This design was run with modified .lib files in place of the original ASAP7 PDK's. Gate delays, capacitances and power were changed (see the excerpt below), so these are not the results of the original ASAP7. The PDK's .lef, .gds and wire RC files are unchanged.

### config.mk
export PLATFORM = asap7
export DESIGN_NAME = eth_10g_rx_st_lane_arbiter
export DESIGN_NICKNAME = d
export VERILOG_FILES = /design/src/rtl/eth_10g_rx_st_lane_arbiter.sv
export SDC_FILE = /design/constraint.sdc
export NUM_CORES = 1
export LEC_CHECK = 0
export BUFFER_PORTS_ARGS = -buffer_cell BUFx4_ASAP7_75t_R
export CAP_MARGIN = 20
export CORE_ASPECT_RATIO = 0.9
export CORE_MARGIN = 0.5
export CORE_UTILIZATION = 30
export CORNER = TC
export DETAILED_ROUTE_END_ITERATION = 12
export MAX_ROUTING_LAYER = M5
export PLACE_DENSITY_LB_ADDON = 0.1
export SLEW_MARGIN = 20
export SYNTH_ARGS = -nofsm -noshare
export SYNTH_HDL_FRONTEND = slang
export SYNTH_SLANG_ARGS = --single-unit
export TC_NLDM_LIB_FILES = /design/modified/asap7sc7p5t_AO_RVT_TT_nldm_211120.lib /design/modified/asap7sc7p5t_INVBUF_RVT_TT_nldm_220122.lib /design/modified/asap7sc7p5t_OA_RVT_TT_nldm_211120.lib /design/modified/asap7sc7p5t_SIMPLE_RVT_TT_nldm_211120.lib /design/modified/asap7sc7p5t_SEQ_RVT_TT_nldm_220123.lib
### constraint.sdc
# times in ps, capacitances in fF
create_clock -name clk -period 849 [get_ports clk]
set_input_delay 42.45 -clock clk [delete_from_list [all_inputs] [get_ports clk]]
set_output_delay 42.45 -clock clk [all_outputs]
set_load 2 [all_outputs]
### src/rtl/eth_10g_rx_st_lane_arbiter.sv
// ---------------------------------------------------------------------------
// eth_10g_rx_st_lane_arbiter
//
// Shares one 72-bit Avalon-ST channel (64 data + 8 control, lane-decoder
// format) between two requesters feeding the 10G MAC RX path. Arbitration is
// round-robin and packet-locked: once a requester wins on a sop beat it keeps
// the channel until its eop beat is accepted. A per-packet beat watchdog
// truncates runaway packets: the beat that reaches MAX_BEATS goes out with
// out_eop and out_error set, and the rest of that packet is silently
// drained. The output is a single registered stage with full ready/valid
// backpressure.
//
// Ports
//   clk                   single clock
//   reset_n               asynchronous active-low reset
//   in0_* / in1_*         requester beats: valid, ready, data, sop, eop
//   out_valid/out_ready   registered output handshake
//   out_data              registered payload
//   out_sop/out_eop       registered packet delimiters
//   out_channel           requester index that produced the output beat
//   out_error             set on a truncated final beat
//   stray_pulse           one-cycle pulse after a non-sop beat is dropped in IDLE
//   trunc_pulse           one-cycle pulse alongside a truncated final beat
// ---------------------------------------------------------------------------
module eth_10g_rx_st_lane_arbiter #(
    parameter int DATA_W    = 72,
    parameter int MAX_BEATS = 1200
) (
    input  logic              clk,
    input  logic              reset_n,
    input  logic              in0_valid,
    output logic              in0_ready,
    input  logic [DATA_W-1:0] in0_data,
    input  logic              in0_sop,
    input  logic              in0_eop,
    input  logic              in1_valid,
    output logic              in1_ready,
    input  logic [DATA_W-1:0] in1_data,
    input  logic              in1_sop,
    input  logic              in1_eop,
    output logic              out_valid,
    input  logic              out_ready,
    output logic [DATA_W-1:0] out_data,
    output logic              out_sop,
    output logic              out_eop,
    output logic              out_channel,
    output logic              out_error,
    output logic              stray_pulse,
    output logic              trunc_pulse
);

    localparam int CNT_W = $clog2(MAX_BEATS + 1);

    typedef enum logic [1:0] {
        IDLE,
        XFER,
        DROP
    } state_t;

    state_t            state_q, state_d;
    logic              gnt_q, gnt_d;
    logic              rr_last_q, rr_last_d;
    logic [CNT_W-1:0]  cnt_q, cnt_d;
    logic              run_q;
    logic              out_valid_q, out_valid_d;
    logic [DATA_W-1:0] out_data_q, out_data_d;
    logic              out_sop_q, out_sop_d;
    logic              out_eop_q, out_eop_d;
    logic              out_channel_q, out_channel_d;
    logic              out_error_q, out_error_d;
    logic              stray_q, stray_d;
    logic              trunc_q, trunc_d;

    logic              in0_rdy, in1_rdy;
    logic              acc0, acc1;
    logic              slot_free;
    logic              req0, req1;
    logic              sel_acc;
    logic [DATA_W-1:0] sel_data;
    logic              sel_sop, sel_eop;
    logic [CNT_W-1:0]  cnt_inc;

    assign slot_free = !out_valid_q || out_ready;
    assign req0      = in0_valid && in0_sop;
    assign req1      = in1_valid && in1_sop;
    assign cnt_inc   = cnt_q + CNT_W'(1);

    // Ready generation. It depends only on state, grant, output occupancy and
    // the sop flag; never on the requester's own valid. In IDLE a non-sop beat
    // is taken and thrown away, while a sop beat waits out the arbitration
    // bubble. run_q keeps both readies low while reset is applied and for the
    // first cycle after release.
    always_comb begin
        in0_rdy = 1'b0;
        in1_rdy = 1'b0;
        case (state_q)
            IDLE: begin
                in0_rdy = run_q && !in0_sop;
                in1_rdy = run_q && !in1_sop;
            end
            XFER: begin
                if (gnt_q) in1_rdy = slot_free;
                else       in0_rdy = slot_free;
            end
            DROP: begin
                if (gnt_q) in1_rdy = 1'b1;
                else       in0_rdy = 1'b1;
            end
            default: begin
                in0_rdy = 1'b0;
                in1_rdy = 1'b0;
            end
        endcase
    end

    assign acc0     = in0_valid && in0_rdy;
    assign acc1     = in1_valid && in1_rdy;
    assign sel_acc  = gnt_q ? acc1 : acc0;
    assign sel_data = gnt_q ? in1_data : in0_data;
    assign sel_sop  = gnt_q ? in1_sop : in0_sop;
    assign sel_eop  = gnt_q ? in1_eop : in0_eop;

    // Next-state logic for the arbiter FSM, the beat counter and the output
    // register. The output stage drains whenever downstream accepts and no
    // new beat is loaded; an XFER accept overrides that and reloads it.
    always_comb begin
        state_d       = state_q;
        gnt_d         = gnt_q;
        rr_last_d     = rr_last_q;
        cnt_d         = cnt_q;
        out_valid_d   = out_valid_q;
        out_data_d    = out_data_q;
        out_sop_d     = out_sop_q;
        out_eop_d     = out_eop_q;
        out_channel_d = out_channel_q;
        out_error_d   = out_error_q;
        stray_d       = 1'b0;
        trunc_d       = 1'b0;

        if (out_ready) out_valid_d = 1'b0;

        case (state_q)
            IDLE: begin
                // Any accept in IDLE is a stray non-sop beat; two at once
                // still produce a single pulse.
                stray_d = acc0 || acc1;
                if (req0 || req1) begin
                    gnt_d     = (req0 && req1) ? !rr_last_q : req1;
                    rr_last_d = gnt_d;
                    state_d   = XFER;
                end
            end
            XFER: begin
                if (sel_acc) begin
                    out_valid_d   = 1'b1;
                    out_data_d    = sel_data;
                    out_sop_d     = sel_sop;
                    out_eop_d     = sel_eop;
                    out_channel_d = gnt_q;
                    out_error_d   = 1'b0;
                    cnt_d         = cnt_inc;
                    if (sel_eop) begin
                        cnt_d   = '0;
                        state_d = IDLE;
                    end else if (cnt_inc == CNT_W'(MAX_BEATS)) begin
                        // Watchdog hit: close the packet here and drain the rest.
                        out_eop_d   = 1'b1;
                        out_error_d = 1'b1;
                        trunc_d     = 1'b1;
                        cnt_d       = '0;
                        state_d     = DROP;
                    end
                end
            end
            DROP: begin
                if (sel_acc && sel_eop) state_d = IDLE;
            end
            default: begin
                state_d = IDLE;
            end
        endcase
    end

    // State and output registers. rr_last resets to 1 so requester 0 wins
    // the first contention after reset.
    always_ff @(posedge clk or negedge reset_n) begin
        if (!reset_n) begin
            state_q       <= IDLE;
            gnt_q         <= 1'b0;
            rr_last_q     <= 1'b1;
            cnt_q         <= '0;
            run_q         <= 1'b0;
            out_valid_q   <= 1'b0;
            out_data_q    <= '0;
            out_sop_q     <= 1'b0;
            out_eop_q     <= 1'b0;
            out_channel_q <= 1'b0;
            out_error_q   <= 1'b0;
            stray_q       <= 1'b0;
            trunc_q       <= 1'b0;
        end else begin
            state_q       <= state_d;
            gnt_q         <= gnt_d;
            rr_last_q     <= rr_last_d;
            cnt_q         <= cnt_d;
            run_q         <= 1'b1;
            out_valid_q   <= out_valid_d;
            out_data_q    <= out_data_d;
            out_sop_q     <= out_sop_d;
            out_eop_q     <= out_eop_d;
            out_channel_q <= out_channel_d;
            out_error_q   <= out_error_d;
            stray_q       <= stray_d;
            trunc_q       <= trunc_d;
        end
    end

    assign in0_ready   = in0_rdy;
    assign in1_ready   = in1_rdy;
    assign out_valid   = out_valid_q;
    assign out_data    = out_data_q;
    assign out_sop     = out_sop_q;
    assign out_eop     = out_eop_q;
    assign out_channel = out_channel_q;
    assign out_error   = out_error_q;
    assign stray_pulse = stray_q;
    assign trunc_pulse = trunc_q;

endmodule

### asap7_excerpts/config.mk
# Excerpt of asap7/config.mk
# A value set with ?= is a default, which the design's own settings replace.
export DONT_USE_CELLS          = *x1p*_ASAP7* *xp*_ASAP7*
export DONT_USE_CELLS          += SDF* ICG*
export IO_PLACER_H             ?= M4
export IO_PLACER_V             ?= M5
export MIN_ROUTING_LAYER       ?= M2
export MIN_CLK_ROUTING_LAYER   ?= M4
export MAX_ROUTING_LAYER       ?= M7
### asap7_excerpts/tech.lef
# Excerpt of asap7/lef/asap7_tech_1x_201209.lef
LAYER M1
  TYPE ROUTING ;
  DIRECTION VERTICAL ;
  PITCH 0.036 ;
  WIDTH 0.018 ;
END M1
LAYER M2
  TYPE ROUTING ;
  DIRECTION HORIZONTAL ;
  WIDTH 0.018 ;
  PITCH 0.045 0.036 ;
END M2
LAYER M3
  TYPE ROUTING ;
  DIRECTION VERTICAL ;
  PITCH 0.036 ;
  WIDTH 0.018 ;
END M3
LAYER M4
  TYPE ROUTING ;
  DIRECTION HORIZONTAL ;
  PITCH 0.048 ;
  WIDTH 0.024 ;
END M4
LAYER M5
  TYPE ROUTING ;
  DIRECTION VERTICAL ;
  PITCH 0.048 ;
  WIDTH 0.024 ;
END M5
LAYER M6
  TYPE ROUTING ;
  DIRECTION HORIZONTAL ;
  PITCH 0.064 ;
  WIDTH 0.032 ;
END M6
LAYER M7
  TYPE ROUTING ;
  DIRECTION VERTICAL ;
  PITCH 0.064 ;
  WIDTH 0.032 ;
  TYPE ROUTING ;
  DIRECTION VERTICAL ;
END M7
# Excerpt of asap7/lef/asap7sc7p5t_28_R_1x_220121a.lef
SITE asap7sc7p5t
  CLASS CORE ;
  SIZE 0.054 BY 0.270 ;
END asap7sc7p5t
### asap7_excerpts/setRC.tcl
# Excerpt of asap7/setRC.tcl
# kohm/um and fF/um, for estimates until the routed wires are extracted.
set_layer_rc -layer M2 -resistance 4.62311E-02 -capacitance 1.84542E-01
set_layer_rc -layer M3 -resistance 3.63251E-02 -capacitance 1.53955E-01
set_layer_rc -layer M4 -resistance 2.03083E-02 -capacitance 1.89434E-01
set_layer_rc -layer M5 -resistance 1.93005E-02 -capacitance 1.71593E-01
set_layer_rc -layer M6 -resistance 1.18619E-02 -capacitance 1.76146E-01
set_layer_rc -layer M7 -resistance 1.25311E-02 -capacitance 1.47030E-01
set_wire_rc -signal -resistance 3.23151E-02 -capacitance 1.73323E-01
set_wire_rc -clock -resistance 5.13971E-02 -capacitance 1.44549E-01
### asap7_excerpts/modified/cells.lib
/* modified .lib (not the original values) */
/* An excerpt, not the whole library; the values are the modified ones that the flow read. Cells:
   for some kinds of gate, the type with the most total area after synthesis (run 1). It also covers
   part of the worst setup path after synthesis (run 1). Some of that path's arcs have their delay
   table, with only the index points near the path's slews and loads. Where several tables fit an
   arc's edges, the slowest sets its delay; tables that set no delay on this path are left out. The
   other tables are samples, cut to their first index points. All files have the units and
   conditions of the first. Other cells, attributes and tables are omitted. */
/* /design/modified/asap7sc7p5t_AO_RVT_TT_nldm_211120.lib (modified) */
library (asap7sc7p5t_AO_RVT_TT_nldm_211120) {
  delay_model : table_lookup;
  capacitive_load_unit (1,ff);
  leakage_power_unit : "1pW";
  time_unit : "1ps";
  voltage_unit : "1V";
  nom_voltage : 0.7;
  lu_table_template (delay_template_7x7_x1) {
    variable_1 : input_net_transition;
    variable_2 : total_output_net_capacitance;
  }
  power_lut_template (power_template_7x7_x1) {
    variable_1 : input_transition_time;
    variable_2 : total_output_net_capacitance;
  }
  cell (AO21x1_ASAP7_75t_R) {
    area : 0.08748;
    leakage_power () {
      value : 87.3598;
    }
    pin (Y) {
      direction : output;
      function : "(A1 * A2) + (B)";
      timing () {
        related_pin : "A1";
        timing_sense : positive_unate;
        timing_type : combinational;
        cell_rise (delay_template_7x7_x1) {
          index_1 ("5, 10");
          index_2 ("0.72, 1.44");
          values ( \
            "18.0065, 21.5407", \
            "19.203, 22.7355" \
          );
        }
      }
      internal_power () {
        related_pin : "B";
        when : "(!A1 * !A2)";
        rise_power (power_template_7x7_x1) {
          index_1 ("5, 10");
          index_2 ("0.72, 1.44, 2.88");
          values ( \
            "0.122297, 0.127202, 0.131218", \
            "0.117264, 0.121892, 0.126055" \
          );
        }
      }
    }
    pin (A1) {
      direction : input;
      capacitance : 0.628308;
      rise_capacitance : 0.628308;
      fall_capacitance : 0.618651;
    }
    pin (A2) {
      direction : input;
      capacitance : 0.644123;
      rise_capacitance : 0.644123;
      fall_capacitance : 0.643659;
    }
    pin (B) {
      direction : input;
      capacitance : 0.644933;
      rise_capacitance : 0.637896;
      fall_capacitance : 0.644933;
    }
  }
}
/* /design/modified/asap7sc7p5t_INVBUF_RVT_TT_nldm_220122.lib (modified) */
library (asap7sc7p5t_INVBUF_RVT_TT_nldm_211120) {
  lu_table_template (delay_template_7x7_x1) {
    variable_1 : input_net_transition;
    variable_2 : total_output_net_capacitance;
  }
  cell (BUFx2_ASAP7_75t_R) {
    area : 0.0729;
    leakage_power () {
      value : 143.247;
    }
    pin (Y) {
      direction : output;
      function : "A";
      timing () {
        related_pin : "A";
        timing_sense : positive_unate;
        timing_type : combinational;
        cell_rise (delay_template_7x7_x1) {
          index_1 ("5, 10, 20");
          index_2 ("1.44, 2.88");
          values ( \
            "18.1674, 21.7244", \
            "20.0745, 23.5567", \
            "23.5402, 27.0459" \
          );
        }
      }
    }
    pin (A) {
      direction : input;
      capacitance : 0.566336;
      rise_capacitance : 0.566336;
      fall_capacitance : 0.566284;
    }
  }
  cell (INVx1_ASAP7_75t_R) {
    area : 0.04374;
    leakage_power () {
      value : 56.2747;
    }
    pin (Y) {
      direction : output;
      function : "!A";
      timing () {
        related_pin : "A";
        timing_sense : negative_unate;
        timing_type : combinational;
        cell_rise (delay_template_7x7_x1) {
          index_1 ("5, 10");
          index_2 ("0.72, 1.44");
          values ( \
            "7.04529, 10.0381", \
            "8.87335, 11.8482" \
          );
        }
      }
    }
    pin (A) {
      direction : input;
      capacitance : 0.632327;
      rise_capacitance : 0.632327;
      fall_capacitance : 0.63204;
    }
  }
}
/* /design/modified/asap7sc7p5t_OA_RVT_TT_nldm_211120.lib (modified) */
library (asap7sc7p5t_OA_RVT_TT_nldm_211120) {
  lu_table_template (delay_template_7x7_x1) {
    variable_1 : input_net_transition;
    variable_2 : total_output_net_capacitance;
  }
  power_lut_template (power_template_7x7_x1) {
    variable_1 : input_transition_time;
    variable_2 : total_output_net_capacitance;
  }
  cell (OA21x2_ASAP7_75t_R) {
    area : 0.10206;
    leakage_power () {
      value : 129.81;
    }
    pin (Y) {
      direction : output;
      function : "(A1 * B) + (A2 * B)";
      internal_power () {
        related_pin : "B";
        when : "(!A1 * A2)";
        rise_power (power_template_7x7_x1) {
          index_1 ("5, 10, 20");
          index_2 ("1.44, 2.88");
          values ( \
            "0.224838, 0.235703", \
            "0.220045, 0.230582", \
            "0.214628, 0.219506" \
          );
        }
      }
    }
    pin (A1) {
      direction : input;
      capacitance : 0.715542;
      rise_capacitance : 0.705817;
      fall_capacitance : 0.715542;
    }
    pin (A2) {
      direction : input;
      capacitance : 0.754509;
      rise_capacitance : 0.753262;
      fall_capacitance : 0.754509;
    }
    pin (B) {
      direction : input;
      capacitance : 0.738724;
      rise_capacitance : 0.738724;
      fall_capacitance : 0.728993;
    }
  }
  cell (OAI21x1_ASAP7_75t_R) {
    area : 0.11664;
    pin (Y) {
      direction : output;
      function : "(!A1 * !A2) + (!B)";
      timing () {
        related_pin : "B";
        timing_sense : negative_unate;
        timing_type : combinational;
        when : "(!A1 * A2)";
        cell_rise (delay_template_7x7_x1) {
          index_1 ("20, 40");
          index_2 ("0.72, 1.44");
          values ( \
            "10.8652, 13.2586", \
            "14.4533, 17.8631" \
          );
        }
      }
    }
    pin (A1) {
      direction : input;
      capacitance : 1.435;
      rise_capacitance : 1.435;
      fall_capacitance : 1.41519;
    }
    pin (A2) {
      direction : input;
      capacitance : 1.22872;
      rise_capacitance : 1.22872;
      fall_capacitance : 1.22862;
    }
    pin (B) {
      direction : input;
      capacitance : 1.61339;
      rise_capacitance : 1.61063;
      fall_capacitance : 1.61339;
    }
  }
}
/* /design/modified/asap7sc7p5t_SIMPLE_RVT_TT_nldm_211120.lib (modified) */
library (asap7sc7p5t_SIMPLE_RVT_TT_nldm_211120) {
  lu_table_template (delay_template_7x7_x1) {
    variable_1 : input_net_transition;
    variable_2 : total_output_net_capacitance;
  }
  cell (AND2x2_ASAP7_75t_R) {
    area : 0.08748;
    leakage_power () {
      value : 94.3652;
    }
    pin (Y) {
      direction : output;
      function : "(A * B)";
      timing () {
        related_pin : "A";
        timing_sense : positive_unate;
        timing_type : combinational;
        cell_rise (delay_template_7x7_x1) {
          index_1 ("5, 10");
          index_2 ("1.44, 2.88");
          values ( \
            "20.014, 23.7046", \
            "21.2616, 24.941" \
          );
        }
      }
    }
    pin (A) {
      direction : input;
      capacitance : 0.492993;
      rise_capacitance : 0.492993;
      fall_capacitance : 0.479505;
    }
    pin (B) {
      direction : input;
      capacitance : 0.536848;
      rise_capacitance : 0.536546;
      fall_capacitance : 0.536848;
    }
  }
  cell (NAND2x1_ASAP7_75t_R) {
    area : 0.08748;
    leakage_power () {
      value : 84.849;
    }
    pin (Y) {
      direction : output;
      function : "(!A) + (!B)";
      timing () {
        related_pin : "A";
        timing_sense : negative_unate;
        timing_type : combinational;
        cell_rise (delay_template_7x7_x1) {
          index_1 ("5, 10, 20");
          index_2 ("0.72, 1.44, 2.88");
          values ( \
            "13.6978, 17.6105, 25.2421", \
            "15.9621, 20.0033, 27.6094", \
            "20.7909, 24.7559, 32.4563" \
          );
        }
      }
    }
    pin (A) {
      direction : input;
      capacitance : 1.03969;
      rise_capacitance : 1.03969;
      fall_capacitance : 1.00167;
    }
    pin (B) {
      direction : input;
      capacitance : 1.03985;
      rise_capacitance : 1.03829;
      fall_capacitance : 1.03985;
    }
  }
  cell (NOR3x1_ASAP7_75t_R) {
    area : 0.16038;
    leakage_power () {
      value : 74.9488;
    }
    pin (Y) {
      direction : output;
      function : "(!A * !B * !C)";
      timing () {
        related_pin : "A";
        timing_sense : negative_unate;
        timing_type : combinational;
        cell_rise (delay_template_7x7_x1) {
          index_1 ("5, 10");
          index_2 ("0.72, 1.44, 2.88");
          values ( \
            "14.0199, 18.5912, 27.4707", \
            "16.0805, 20.7785, 29.592" \
          );
        }
      }
    }
    pin (A) {
      direction : input;
      capacitance : 1.76323;
      rise_capacitance : 1.76323;
      fall_capacitance : 1.7591;
    }
    pin (B) {
      direction : input;
      capacitance : 1.7128;
      rise_capacitance : 1.64414;
      fall_capacitance : 1.7128;
    }
    pin (C) {
      direction : input;
      capacitance : 1.65517;
      rise_capacitance : 1.57926;
      fall_capacitance : 1.65517;
    }
  }
  cell (OR2x2_ASAP7_75t_R) {
    area : 0.08748;
    leakage_power () {
      value : 127.658;
    }
    pin (Y) {
      direction : output;
      function : "(A) + (B)";
    }
    pin (A) {
      direction : input;
      capacitance : 0.755008;
      rise_capacitance : 0.738232;
      fall_capacitance : 0.755008;
    }
    pin (B) {
      direction : input;
      capacitance : 0.775938;
      rise_capacitance : 0.775938;
      fall_capacitance : 0.774143;
    }
  }
  cell (OR3x1_ASAP7_75t_R) {
    area : 0.08748;
    pin (Y) {
      direction : output;
      function : "(A) + (B) + (C)";
      timing () {
        related_pin : "C";
        timing_sense : positive_unate;
        timing_type : combinational;
        cell_fall (delay_template_7x7_x1) {
          index_1 ("20, 40, 80");
          index_2 ("0.72, 1.44, 2.88");
          values ( \
            "44.2507, 49.3511, 57.7655", \
            "49.4876, 54.6382, 63.1108", \
            "56.986, 62.3555, 71.1223" \
          );
        }
      }
    }
    pin (A) {
      direction : input;
      capacitance : 0.881348;
      rise_capacitance : 0.881348;
      fall_capacitance : 0.878224;
    }
    pin (B) {
      direction : input;
      capacitance : 0.824062;
      rise_capacitance : 0.807197;
      fall_capacitance : 0.824062;
    }
    pin (C) {
      direction : input;
      capacitance : 0.824489;
      rise_capacitance : 0.80605;
      fall_capacitance : 0.824489;
    }
  }
  cell (OR4x1_ASAP7_75t_R) {
    area : 0.10206;
    pin (Y) {
      direction : output;
      function : "(A) + (B) + (C) + (D)";
      timing () {
        related_pin : "C";
        timing_sense : positive_unate;
        timing_type : combinational;
        cell_fall (delay_template_7x7_x1) {
          index_1 ("10, 20, 40");
          index_2 ("1.44, 2.88, 5.76");
          values ( \
            "58.3518, 67.7334, 83.4027", \
            "61.244, 70.6003, 86.2845", \
            "66.7042, 76.0453, 91.6981" \
          );
        }
      }
    }
    pin (A) {
      direction : input;
      capacitance : 0.888301;
      rise_capacitance : 0.888301;
      fall_capacitance : 0.882822;
    }
    pin (B) {
      direction : input;
      capacitance : 0.822264;
      rise_capacitance : 0.8062;
      fall_capacitance : 0.822264;
    }
    pin (C) {
      direction : input;
      capacitance : 0.816188;
      rise_capacitance : 0.800173;
      fall_capacitance : 0.816188;
    }
    pin (D) {
      direction : input;
      capacitance : 0.845176;
      rise_capacitance : 0.82664;
      fall_capacitance : 0.845176;
    }
  }
  cell (TIEHIx1_ASAP7_75t_R) {
    area : 0.04374;
    leakage_power () {
      value : 1.01713;
    }
    pin (H) {
      direction : output;
      function : "1";
    }
  }
  cell (XNOR2x1_ASAP7_75t_R) {
    area : 0.17496;
    leakage_power () {
      value : 167.291;
    }
    pin (Y) {
      direction : output;
      function : "(A * B) + (!A * !B)";
      timing () {
        related_pin : "B";
        timing_sense : positive_unate;
        timing_type : combinational;
        when : "A";
        cell_fall (delay_template_7x7_x1) {
          index_1 ("20, 40");
          index_2 ("0.72, 1.44");
          values ( \
            "24.2847, 26.879", \
            "30.4905, 33.1327" \
          );
        }
      }
    }
    pin (A) {
      direction : input;
      capacitance : 2.29454;
      rise_capacitance : 2.2444;
      fall_capacitance : 2.29454;
    }
    pin (B) {
      direction : input;
      capacitance : 2.28969;
      rise_capacitance : 2.27321;
      fall_capacitance : 2.28969;
    }
  }
}
/* /design/modified/asap7sc7p5t_SEQ_RVT_TT_nldm_220123.lib (modified) */
library (asap7sc7p5t_SEQ_RVT_TT_nldm_220123) {
  lu_table_template (delay_template_7x7) {
    variable_1 : input_net_transition;
    variable_2 : total_output_net_capacitance;
  }
  power_lut_template (passive_power_template_7x1) {
    variable_1 : input_transition_time;
  }
  cell (DFFASRHQNx1_ASAP7_75t_R) {
    area : 0.37908;
    leakage_power () {
      value : 340.495;
    }
    pin (QN) {
      direction : output;
      function : "IQN";
      timing () {
        related_pin : "CLK";
        timing_sense : non_unate;
        timing_type : rising_edge;
        cell_fall (delay_template_7x7) {
          index_1 ("5, 10, 20");
          index_2 ("1.44, 2.88, 5.76, 11.52");
          values ( \
            "78.4796, 90.7417, 108.871, 138.051", \
            "80.8082, 93.0763, 111.206, 140.392", \
            "85.3428, 97.6134, 115.746, 144.935" \
          );
        }
      }
    }
    pin (CLK) {
      direction : input;
      capacitance : 0.638801;
      rise_capacitance : 0.638801;
      fall_capacitance : 0.636312;
      internal_power () {
        when : "(!D * !RESETN * !SETN * !QN)";
        rise_power (passive_power_template_7x1) {
          index_1 ("5, 10, 20");
          values ( \
            "0.520677, 0.515011, 0.505495" \
          );
        }
      }
    }
    pin (D) {
      direction : input;
      capacitance : 0.775117;
      rise_capacitance : 0.775117;
      fall_capacitance : 0.771082;
    }
    pin (RESETN) {
      direction : input;
      capacitance : 1.02091;
      rise_capacitance : 1.02091;
      fall_capacitance : 1.01751;
    }
    pin (SETN) {
      direction : input;
      capacitance : 1.48964;
      rise_capacitance : 1.48659;
      fall_capacitance : 1.48964;
    }
    ff (IQN,IQNN) {
      clear : "!SETN";
      clocked_on : "CLK";
      next_state : "!D";
      preset : "!RESETN";
    }
  }
}
(results with the modified .lib)
; Use of the excerpt's cells after synthesis (run 1)
[synth_cells_by_type]
columns = cell_type, count, area_um2
row1 = DFFASRHQNx1, 95, 36.013
row2 = AO21x1, 90, 7.873
row3 = OA21x2, 77, 7.859
row4 = AND2x2, 76, 6.648
row5 = OR2x2, 76, 6.648
row6 = INVx1, 93, 4.068
row7 = BUFx2, 32, 2.333
row8 = OAI21x1, 7, 0.816
row9 = NAND2x1, 7, 0.612
row10 = OR3x1, 6, 0.525
row11 = NOR3x1, 3, 0.481
row12 = XNOR2x1, 1, 0.175
row13 = OR4x1, 1, 0.102
row14 = TIEHIx1, 1, 0.044
row15 = other types (15), 36, 4.082
row16 = total, 601, 78.280

; Cell delays on the worst setup path before layout (run 1)
; Ideal clock, no wire load.
[synth_path_start]
path_type = reg-to-reg
launch_clock_arrival_ps = 0.0
[synth_arcs]
columns = cell_type, pins, edge_in_out, input_slew_ps, fanout, load_cap_fF, arc_delay_ps
row1 = DFFASRHQNx1, CLK->QN, rise->fall, 0.0, 4, 4.95, 101.4
row2 = OR5x2, C->Y, fall->fall, 69.2, 6, 5.75, 112.0
row3 = OR4x2, D->Y, fall->fall, 51.7, 4, 3.46, 84.6
row4 = OR3x1, C->Y, fall->fall, 35.7, 1, 2.29, 58.5
row5 = XNOR2x1, B->Y, fall->fall, 33.3, 1, 0.82, 28.8
row6 = OR4x1, C->Y, fall->fall, 19.4, 1, 1.61, 62.2
row7 = OAI21x1, B->Y, fall->rise, 28.9, 1, 0.78, 12.7
[synth_capture]
t_arrival_ps = 460.2
t_required_ps = 814.3
path_slack_ps = 354.1

(results with the modified .lib)
==> summary.txt, run 1 <==
Run status
  • Status: finished clean

Worst setup path
  • Setup crit start kind: register
  • Critical path class: register to register
  • Delay-heaviest family, CP: buffers and inverters
  • CP max stage cell: OR4x1
  • Worst path max stage delay: 100 ps
  • Worst Path Buf+Inv: 2
  • WP data arrival: 613 ps
  • Flop-to-flop setup slack: 284 ps
  • CP Max Fanout: 77
  • Reg2reg start: gnt_q$_DFFE_PN0P_
  • Worst Setup End Kind: register
  • WP data required: 897 ps
  • RR Endpoint: cnt_q[10]$_DFFE_PN0P_
  • CP cell instances: BUFx3 -> AND4x1 -> OA31x2 -> OAI21x1 -> BUFx3 -> OR4x1 -> OAI21x1
  • R2R cell count: 7

Global routing
  • Overflow after GRT: 0
  • Number of global-route vias before repair: 6122
  • Total Routing Usage GR: 0.102
  • Largest net degree at the start of global routing: just under 80
  • First-pass GRT wire length: approximately 3000 um

Synth
  • Unique masters post-synth: 29
  • Yosys top cell area share: 0.460
  • Warnings from Yosys: 1
  • Mapped cell area: 78.3 um^2
  • Mapped Cells: roughly 600
  • Register area share after synthesis: 0.460
  • Synthesized area per cell: approximately 0.13 um^2
  • Ranking of synthesized cells by area: DFFASRHQNx1, AO21x1, OA21x2
  • Seq cells post-synth: 95
  • Largest area contributor in the netlist: DFFASRHQNx1

STA
  • Slew at the pin with the worst max-slew slack: between 200 and 250 ps
  • Final setup fails: 0
  • Setup Skew: ~6.5 ps
  • Final Cycle Share: 0.666
  • Min Clock Period, post-route: 565 ps
  • TNS Setup: 0 ps
  • Final hold vios: 0
  • Slew Limit Fails: 0
  • Slew HR: 0.291
  • Fmax: 1770 MHz
  • RSZ-0062 raised after global routing: false

Routing
  • Routed vias: 6143
  • Detailed-route DRC error count: 0
  • Vias/cell: ~6.0
  • TritonRoute pass-1 iters: 2
  • ANT nets after route: 0
  • Total Wirelength: 1870 um
  • DR WL/cell: 1.81 um
  • Iter 0 DRT Violations: 117

Power
  • Comb power frac: 0.550
  • Leak pwr: 81.7 nW
  • Flop pwr share: 0.376
  • Sw Pwr: 0.337 mW
  • Max VDD drop: 2.10 mV
  • Pwr dens: 10900 nW/um^2
  • Clock share of power: 0.074
  • Int Pwr: 0.847 mW
  • Switching part of the total: 0.285
  • Overall Power: about 1.2 mW

Worst hold path
  • Hold Path End: state_q[0]$_DFFE_PN0P_
  • Min-delay worst type: primary input to register
  • Min-delay src: in0_valid
  • Worst hold stages: 3

CTS
  • Post-CTS Setup Inserts: 0
  • Root Driver: BUFx4
  • Cts hold-fix bufs: 3
  • # clock sinks: 95
  • Worst skew pair latency: about 75 ps
  • H-Tree Depth: 3
  • CTS tree: done
  • Clock Tree Buf Depth: 2
  • Post-CTS sizing: 0
  • Total CTS buffers: 9
  • Clock slew at reported path FFs: 37 ps

Cells and area
  • Syn-to-layout area delta: 39.2%
  • Final Util: 0.425
  • Layout Nets: 1067
  • Filler cell count: 1423
  • N_diodes: 0
  • Layout cell share with drive strength beyond 1: 0.541

Floorplanning
  • FP Rows: 56
  • CORE AREA: 256 um^2
  • Num ports: 234
  • Total Die Area: 294 um^2
  • Initial cell density of the core: 0.305
  • DIE HEIGHT: roughly 16 um
  • Die W: 18.0 um

Job
  • Max-Cap Viols: 0

Placed design
  • Gp weighted congestion: between 0.5 and 0.6
  • Port bufs: 233
  • Hpwl dp: 1320 um
[worst max-delay path by stage]
stage	from	endpoint	slack (ps)	cells past startpoint
6_report	gnt_q$_DFFE_PN0P_	cnt_q[10]$_DFFE_PN0P_	284	7
5_1_grt	state_q[1]$_DFFE_PN0P_	cnt_q[4]$_DFFE_PN0P_	253	7
4_1_cts	state_q[1]$_DFFE_PN0P_	cnt_q[4]$_DFFE_PN0P_	276	7
3_5_place_dp	state_q[1]$_DFFE_PN0P_	cnt_q[4]$_DFFE_PN0P_	280	7
3_3_place_gp	state_q[1]$_DFFE_PN0P_	cnt_q[4]$_DFFE_PN0P_	284	7
2_1_floorplan	cnt_q[2]$_DFFE_PN0P_	cnt_q[10]$_DFFE_PN0P_	354	6
[metal layers]
layer | up-vias | GRT usage | routed length (um)
M4 | 143 | 0.0305 | 147
M7 | - | - | 0
M2 | 3218 | 0.189 | 807
M1 | 2438 | - | -
M6 | 0 | - | 0
M3 | 344 | 0.141 | 796
M5 | 0 | 0.0287 | 118
[cell type report]
| class | instances | area, um^2 | area share |
|---|---|---|---|
| Inverter | 93 | 4.10 | 0.0376 |
| Timing Repair Buffer | 244 | 24.7 | 0.226 |
| Tap cell | 112 | 3.27 | 0.0300 |
| Clock buffer | 9 | 0.919 | 0.00843 |
| Multi-Input combinational cell | 375 | 35.2 | 0.323 |
| Sequential cell | 95 | 36.0 | 0.330 |
| Tie cell | 96 | 4.20 | 0.0385 |
| Clock inverter | 7 | 0.569 | 0.00522 |
[flip-flops by register name, summed over array words and instances (netlist names)]
signal and count:
state_q 2, run_q 1, cnt_q 11, out_error 1
stray_pulse 1, out_valid 1, rr_last_q 1, out_channel 1
out_data 72, trunc_pulse 1, gnt_q 1, out_eop 1
out_sop 1
[Yosys cell counts]
master	instances
OAI21x1	7
AND2x2	76
AND5x1	2
NOR3x1	3
TIEHIx1	1
BUFx4f	1
BUFx6f	2
BUFx3	2
OR4x2	1
DFFASRHQNx1	95
AND4x1	6
AND4x2	2
OA211x2	3
OR4x1	1
AO22x1	1
OR3x1	6
AO221x1	1
OA21x2	77
OA31x2	2
NOR2x1	4
AND3x1	6
OR2x2	76
XNOR2x1	1
OR5x2	1
INVx1	93
AOI21x1	2
NAND2x1	7
BUFx2	32
AO21x1	90
[power groups by stage]
stage,Combinational (mW),Clock (mW),Sequential [mW]
floorplan,0.483,0,0.453
global placement,0.657,0,0.455
detailed placement,0.656,0,0.455
CTS,0.658,0.0902,0.445
global route,0.680,0.0943,0.448
finish,0.651,0.0877,0.445
[worst register-to-register path, stage by stage (launching register included)]
cell	delay (ps)
DFFASRHQNx1	98
BUFx3	96
AND4x1	72
OA31x2	46
OAI21x1	17
BUFx3	77
OR4x1	120
OAI21x1	14
[logic make-up (layout without fill, tap and decap cells)]
kind of cell,Yosys count,after routing,synth area share
AND/OR/NAND/NOR,191,191,0.220
AO/OA/AOI/OAI,183,183,0.228
buffers and inverters,130,353,0.0892
flip-flops,95,95,0.460
other,1,96,0.000559
XOR/XNOR,1,1,0.00224
[cells in the final DEF, fill, tap and decap left out, types with 3 or more instances in the layout]
| cell | netlist | routed |
|---|---|---|
| OA21x2 | 77 | 77 |
| AND4x1 | 6 | 6 |
| NAND2x1 | 7 | 7 |
| TIEHIx1 | 1 | 96 |
| AND3x1 | 6 | 6 |
| AO21x1 | 90 | 90 |
| OAI21x1 | 7 | 7 |
| BUFx4 | 0 | 242 |
| OR3x1 | 6 | 6 |
| AND2x2 | 76 | 76 |
| NOR3x1 | 3 | 3 |
| DFFASRHQNx1 | 95 | 95 |
| INVx1 | 93 | 94 |
| BUFx2 | 32 | 4 |
| OR2x2 | 76 | 76 |
| INVx5 | 0 | 4 |
| OA211x2 | 3 | 3 |
| NOR2x1 | 4 | 4 |
| BUFx3 | 2 | 7 |
[metrics by stage]
| stage | instances | area, um^2 | hold slack, ps | setup WS, ps |
|---|---|---|---|---|
| floorplan | 696 | 82.4 | 6.45 | 354 |
| global placement | 1011 | 107 | 64.7 | 284 |
| detailed placement | 1011 | 107 | 64.2 | 280 |
| CTS | 1030 | 109 | 2.55 | 276 |
| global route | 1031 | 109 | 3.42 | 253 |
| finish | 1031 | 109 | 8.57 | 284 |
(Power assumes the default switching activity.)
==> run 2, diff against run 1 <==
--- a/config.mk
+++ b/config.mk
@@ -5,6 +5,7 @@
 export SDC_FILE = /design/constraint.sdc
 export NUM_CORES = 1
 export LEC_CHECK = 0
+export ABC_AREA = 1
 export BUFFER_PORTS_ARGS = -buffer_cell BUFx4_ASAP7_75t_R
 export CAP_MARGIN = 20
 export CORE_ASPECT_RATIO = 0.9
==> constraint.sdc (replaced) <==
# times in ps, capacitances in fF
create_clock -name clk -period 496 [get_ports clk]
set_input_delay 24.8 -clock clk [delete_from_list [all_inputs] [get_ports clk]]
set_output_delay 24.8 -clock clk [all_outputs]
set_load 2 [all_outputs]
(results with the modified .lib)
==> run 2 against run 1 <==
Effect of this change:
- via count is 8.5% higher
- combinational power increased by 48%
- largest power group unchanged
- cell count is 12% higher
- count of clock-buffer cells in the layout stayed put
- sequential share of layout area shrank 2.4 points
- flip-flop and latch count unchanged
- register-to-register slack worse by 200 ps
- global-route usage is 0.30 points higher
- synthesized cell count up 2.7%
==> summary.txt, run 2 <==
Run status
  • Status: finished clean

Worst setup path
  • WP data required: 471 ps (-426 ps)
  • Setup crit end: in0_ready
  • Setup crit start kind: register
  • R2R cell count: 8 (+1)
  • Worst Setup SP: gnt_q$_DFFE_PN0P_
  • CP Max Fanout: 75 (-2.6%)
  • RR Endpoint: cnt_q[2]$_DFFE_PN0P_
  • WP data arrival: 416 ps (-198 ps)
  • Critical path class: register to primary output
  • Flop-to-flop setup slack: 81 ps (-202 ps)
  • Reg2reg start: state_q[0]$_DFFE_PN0P_
  • Worst Setup End Kind: primary output

Routing
  • Iter 0 DRT Violations: 148 (+26%)
  • TritonRoute pass-1 iters: 2 (unchanged)
  • ANT nets after route: 0 (unchanged)
  • M2 Wirelength: 843 um (+4.5%)
  • M3 wire length: 910 um (+14%)
  • Total Wirelength: 1980 um (+6.0%)
  • Vias/cell: 5.78 (-2.9%)
  • Detailed-route DRC error count: 0 (unchanged)
  • DR WL/cell: 1.72 um (-5.1%)
  • DR WL M4: 125 um (-15%)
  • Routed vias: 6664 (+8.5%)

Power
  • Max VDD drop: 3.79 mV (+80%)
  • Overall Power: 1.80 mW (+52%)
  • Pwr dens: 15300 nW/um^2 (+41%)
  • Leak pwr: 87.0 nW (+6.5%)

CTS
  • # clock sinks: 95 (unchanged)
  • CTS tree: done
  • Total CTS buffers: 9 (unchanged)
  • H-Tree Depth: 3 (unchanged)
  • Post-CTS Setup Inserts: 0 (unchanged)
  • Root Driver: BUFx4
  • Worst skew pair latency: 75 ps (about the same)
  • Clock Tree Buf Depth: 2 (unchanged)
  • Clock slew at reported path FFs: 37 ps (about the same)

Synth
  • Largest family of logic cells by synthesized area: compound AO/OA/AOI/OAI gates
  • Mapped Cells: 617 (+2.7%)
  • Warnings from Yosys: 1 (unchanged)
  • Register area share after synthesis: 0.448 (-0.0118)
  • Seq cells post-synth: 95 (unchanged)
  • Ys flop type: DFFASRHQNx1
  • Fraction of registers with async set/reset: 1.00 (unchanged)
  • Mapped cell area: 80.3 um^2 (+2.6%)
  • Largest area contributor in the netlist: DFFASRHQNx1
  • Unique masters post-synth: 30 (+3.4%)
  • Adder-Cell Fraction of Synth Area: 0 (unchanged)
  • Yosys top cell area share: 0.448 (-0.0118)
  • Ranking of synthesized cells by area: DFFASRHQNx1, AND2x2, AO21x1
  • Compound-gate portion of the synthesized area: 0.219 (-0.00946)
  • Most frequent cell after synthesis: AND2x2
  • Synthesized area per cell: 0.130 um^2 (about the same)
  • XOR/XNOR Fraction of Synth Area: 0.00998 (+0.00775)
  • Post-synthesis simple-gate area fraction: 0.214 (-0.00635)
  • Commonest cells in the netlist: AND2x2, AO21x1, INVx1, DFFASRHQNx1, BUFx2

Cells and area
  • Most common cell after layout, fill and taps aside: BUFx4
  • Largest register FFs: 72 (unchanged)
  • Layout cell share with drive strength beyond 1: 0.536 (-0.00516)
  • Syn-to-layout area delta: 46.4%
  • Filler cell count: 1435 (+0.84%)
  • Commonest cells after routing, fill and taps aside: BUFx4, AND2x2, AO21x1
  • Post-Layout Cell Count: 1152 (+12%)
  • Final Util: 0.445 (+0.0198)
  • N_diodes: 0 (unchanged)
  • Layout Nets: 1186 (+11%)

STA
  • Slew Limit Fails: 0 (unchanged)
  • Slew HR: 0.332 (+0.0408)
  • Final hold vios: 0 (unchanged)
  • Fmax: 2270 MHz
  • TNS Setup: 0 ps (unchanged)
  • Final setup fails: 0 (unchanged)
  • Final Cycle Share: 0.888
  • Setup Skew: 5.86 ps (-0.694 ps)
  • Slew at the pin with the worst max-slew slack: 214 ps (-13.1 ps)
  • RSZ-0062 raised after global routing: false
  • Min Clock Period, post-route: around 440 ps

Placed design
  • Hpwl dp: 1370 um (+3.8%)
  • Port bufs: 233 (unchanged)
  • Gp weighted congestion: 0.571 (-0.66%)
  • Dpl cells: 1033 (+2.2%)

Floorplanning
  • DIE HEIGHT: 16.5 um (+1.2%)
  • Initial cell density of the core: 0.304 (-0.00135)
  • FP Rows: 57 (+1.8%)
  • Die W: 18.2 um (+1.2%)
  • Total Die Area: 302 um^2 (+2.5%)
  • Num ports: 234 (unchanged)
  • CORE AREA: 264 um^2 (+3.1%)

Job
  • Max-Cap Viols: 0 (unchanged)

Global routing
  • Total Routing Usage GR: 0.105 (+0.00297)
  • Number of global-route vias before repair: 6578 (+7.4%)
  • First-pass GRT wire length: 3140 um (+6.2%)
  • Largest net degree at the start of global routing: 83 (+6.4%)
  • Overflow after GRT: 0 (unchanged)

Worst hold path
  • Min-delay worst type: primary input to register
==> run 2: cell types whose count changed after synthesis, moves of 4 or more <==
| cell | before | now |
|---|---|---|
| AND2x2 | 76 | 166 |
| OA21x2 | 77 | 4 |
| INVx1 | 93 | 102 |
| OR2x2 | 76 | 0 |
| AO21x2 | 0 | 12 |
| BUFx6f | 2 | 11 |
| BUFx12f | 0 | 4 |
| BUFx2 | 32 | 18 |
| XOR2x2 | 0 | 5 |
| AO21x1 | 90 | 143 |
==> run 2: cells by family after synthesis <==
kind of cell	Yosys count
XOR/XNOR	5
AO/OA/AOI/OAI	184
flip-flops	95
buffers and inverters	140
other	1
AND/OR/NAND/NOR	192
==> run 2: final cells by class <==
class	instances	area (um^2)	share of cell area
tap	114	3.32	0.0283
timing repair buffer	344	32.3	0.275
clock buffer	9	0.919	0.00781
sequential	95	36.0	0.306
multi-input combinational	381	35.5	0.302
clock inverter	7	0.569	0.00484
tie	96	4.20	0.0357
inverter	106	4.72	0.0402
==> run 2: worst max-delay path: stages, from the launching register on <==
cell         delay, ps
DFFASRHQNx1        135
INVx2               25
BUFx3              103
OAI21x1             32
BUFx4               43
==> run 2: per-layer routing <==
| metal | share of wire | GRT usage |
|---|---|---|
| M7 | 0 | - |
| M4 | 0.063 | 0.0254 |
| M6 | 0 | - |
| M2 | 0.43 | 0.189 |
| M3 | 0.46 | 0.159 |
| M5 | 0.051 | 0.0224 |
==> run 2: power by group <==
group	leakage [nW]	switching [mW]	total, mW	internal, mW
sequential	18.4	0.0336	0.691	0.657
combinational	66.8	0.396	0.961	0.565
clock	1.83	0.0980	0.150	0.0517
==> run 2: through the flow <==
stage                     hold WS, ps  instance area, um^2  worst slack (ps)
after CTS                       0.180                  116              43.0
after global routing           0.0145                  118              27.2
after global placement           51.9                  108              74.5
after floorplan                 -11.2                 84.5               145
after detailed placement         53.1                  108              86.3
final                            3.91                  118              55.5
==> run 2: what timing repair did <==
action                                  4_1_cts  5_1_grt
endpoints found under the setup margin        0        0
hold endpoints to repair                    128       18
hold buffers                                 82       21
==> run 2: how the worst min path moves through the flow <==
stage / depth (start not counted) / startpoint / endpoint / slack [ps]
finish: 4 / in0_data[5] / out_data[5]$_DFFE_PN0P_ / 4
global route: 4 / in0_data[0] / out_data[0]$_DFFE_PN0P_ / 0.01
CTS: 4 / in0_data[11] / out_data[11]$_DFFE_PN0P_ / 0.2
detailed placement: 1 / reset_n / out_data[24]$_DFFE_PN0P_ / 53
global placement: 1 / reset_n / out_data[24]$_DFFE_PN0P_ / 52
floorplan: 0 / reset_n / rr_last_q$_DFFE_PN1P_ / -11
==> run 3, diff against run 2 <==
--- a/config.mk
+++ b/config.mk
@@ -14,7 +14,7 @@
 export CORNER = TC
 export DETAILED_ROUTE_END_ITERATION = 12
 export MAX_ROUTING_LAYER = M5
-export PLACE_DENSITY_LB_ADDON = 0.1
+export PLACE_DENSITY = 0.53
 export SLEW_MARGIN = 20
 export SYNTH_ARGS = -nofsm -noshare
 export SYNTH_HDL_FRONTEND = slang
(results with the modified .lib)
==> run 3 against run 2 <==
Effect of this change:
- flip-flop and latch count unchanged
- cell count fell by 1.6%
- power grew 3.4%
==> summary.txt, run 3 (synthesis gave the netlist of run 2 again) <==
Run status
  • Status: finished clean

Placed design
  • Gp weighted congestion: 0.565 (-1.1%)
  • Port bufs: 233 (unchanged)
  • Hpwl dp: 1350 um (-1.4%)
  • Dpl cells: 1032 (-0.097%)

Floorplanning
  • Die W: 18.2 um (unchanged)
  • Initial cell density of the core: 0.304 (unchanged)
  • Total Die Area: 302 um^2 (unchanged)
  • FP Rows: 57 (unchanged)
  • CORE AREA: 264 um^2 (unchanged)
  • DIE HEIGHT: 16.5 um (unchanged)
  • Num ports: 234 (unchanged)

STA
  • Slew at the pin with the worst max-slew slack: 215 ps (+0.903 ps)
  • Final hold vios: 0 (unchanged)
  • Final setup fails: 0 (unchanged)
  • Slew Limit Fails: 0 (unchanged)
  • Min Clock Period, post-route: 411 ps (-29.5 ps)
  • Fmax: 2430 MHz (+7.2%)
  • RSZ-0062 raised after global routing: false
  • Slew HR: 0.329 (-0.00282)
  • Final Cycle Share: 0.829 (-0.0595)
  • TNS Setup: 0 ps (unchanged)
  • Worst hold slack: 5.42 ps (+1.51 ps)
  • Setup Skew: 5.51 ps (-0.349 ps)

Worst setup path
  • Setup crit start kind: register
  • Worst Setup End Kind: register
  • Worst path max stage delay: 94 ps (-41 ps)
  • CP Max Fanout: 82 (+9.3%)
  • WP data arrival: 459 ps (+43 ps)
  • CP max stage cell: DFFASRHQNx1
  • Critical path class: register to register
  • CP cell instances: INVx1 -> AND2x2 -> AOI21x1 -> AO211x2 -> AO21x2 -> BUFx6f -> OR3x1 -> OAI21x1
  • WP data required: 544 ps (+73 ps)

Power
  • Sw Pwr: 0.521 mW (-1.4%)
  • Overall Power: 1.86 mW (+3.4%)
  • Flop pwr share: 0.369 (-0.014)
  • Leak pwr: 87.4 nW (+0.46%)
  • Switching part of the total: 0.280 (-0.0135)
  • Comb power frac: 0.513 (-0.020)
  • Pwr dens: 15900 nW/um^2 (+3.7%)
  • Int Pwr: 1.34 mW (+5.3%)
  • Max VDD drop: 3.14 mV (-17%)
  • Clock share of power: 0.118 (+0.035)

Routing
  • Detailed-route DRC error count: 0 (unchanged)
  • Total Wirelength: 1950 um (-1.7%)
  • ANT nets after route: 0 (unchanged)
  • Routed vias: 6488 (-2.6%)
  • Vias/cell: 5.73 (-1.0%)
  • TritonRoute pass-1 iters: 3 (+1)
  • Iter 0 DRT Violations: 62 (-58%)
  • DR WL/cell: 1.72 um (about the same)

Global routing
  • Overflow after GRT: 0 (unchanged)
  • First-pass GRT wire length: 3070 um (-2.2%)
  • Number of global-route vias before repair: 6324 (-3.9%)
  • Total Routing Usage GR: 0.104 (-0.00158)
  • Largest net degree at the start of global routing: 83 (unchanged)

CTS
  • Clock Tree Buf Depth: 2 (unchanged)
  • Total CTS buffers: 9 (unchanged)
  • Root Driver: BUFx4
  • # clock sinks: 95 (unchanged)
  • H-Tree Depth: 3 (unchanged)
  • CTS tree: done
  • Worst skew pair latency: 74 ps (about the same)
  • Clock slew at reported path FFs: 34 ps (-3 ps)

Cells and area
  • Post-Layout Cell Count: 1133 (-1.6%)
  • Layout cell share with drive strength beyond 1: 0.527 (-0.00866)
  • Syn-to-layout area delta: 45.9%
  • Layout Nets: 1167 (-1.6%)
  • Commonest cells after routing, fill and taps aside: BUFx4, AND2x2, AO21x1
  • Most common cell after layout, fill and taps aside: BUFx4
  • N_diodes: 0 (unchanged)
  • Largest register FFs: 72 (unchanged)

Worst hold path
  • Min-delay worst type: primary input to asynchronous set/reset pin

Job
  • Max-Cap Viols: 0 (unchanged)
## run 3: power by group through the flow
stage | sequential [mW] | combinational [mW] | clock, mW
finish | 0.688 | 0.955 | 0.219
global route | 0.692 | 1.00 | 0.229
CTS | 0.689 | 0.966 | 0.224
detailed placement | 0.704 | 0.949 | 0
global placement | 0.704 | 0.949 | 0
floorplan | 0.702 | 0.708 | 0
## run 3: final cells by class
class | instances | area, um^2
flip-flops and latches | 95 | 36.0
multi-input cells | 381 | 35.5
well taps | 114 | 3.32
clock inverters | 3 | 0.160
inverters | 106 | 4.72
fillers | 1424 | 147
clock buffers | 13 | 2.26
repair buffers | 325 | 31.0
tie cells | 96 | 4.20
## run 3: worst max-delay path: cells and delay by family, from the launching register on
family          cells  cell delay, ps
compound gates      4             110
simple gates        2             102
flops               1              94
buf+inv             2              75
## run 3: metrics by stage
step | utilization | area (um^2) | setup slack [ps]
after floorplan | - | 84.5 | 145
after global routing | 0.443 | 117 | 65.7
after CTS | 0.443 | 117 | 81.7
final | 0.443 | 117 | 85.0
after global placement | 0.410 | 108 | 90.7
after detailed placement | 0.410 | 108 | 86.0
## run 3: repair_timing
action                                 in CTS  in global routing
hold buffers                               82                  3
endpoints found under the hold margin     133                  3
setup buffers                               0                  0
## run 3: metal layers
| layer | GRT usage | wire length, um |
|---|---|---|
| M7 | - | 0 |
| M6 | - | 0 |
| M5 | 0.0239 | 111 |
| M4 | 0.0282 | 140 |
| M3 | 0.155 | 880 |
| M2 | 0.184 | 814 |
## run 3: path summary, 6_finish.rpt
path / startpoint / to / slack, ps / cells after the start
min in group clk: in0_data[32] / out_data[32]$_DFFE_PN0P_ / 6 / 4
max in group asynchronous: reset_n / out_data[33]$_DFFE_PN0P_ / 405 / 6
hold reg to reg: out_eop$_DFFE_PN0P_ / out_eop$_DFFE_PN0P_ / 77 / 1
setup / recovery: state_q[0]$_DFFE_PN0P_ / cnt_q[2]$_DFFE_PN0P_ / 85 / 8
setup reg to reg: state_q[0]$_DFFE_PN0P_ / cnt_q[2]$_DFFE_PN0P_ / 85 / 8
hold / removal: reset_n / rr_last_q$_DFFE_PN1P_ / 5 / 5
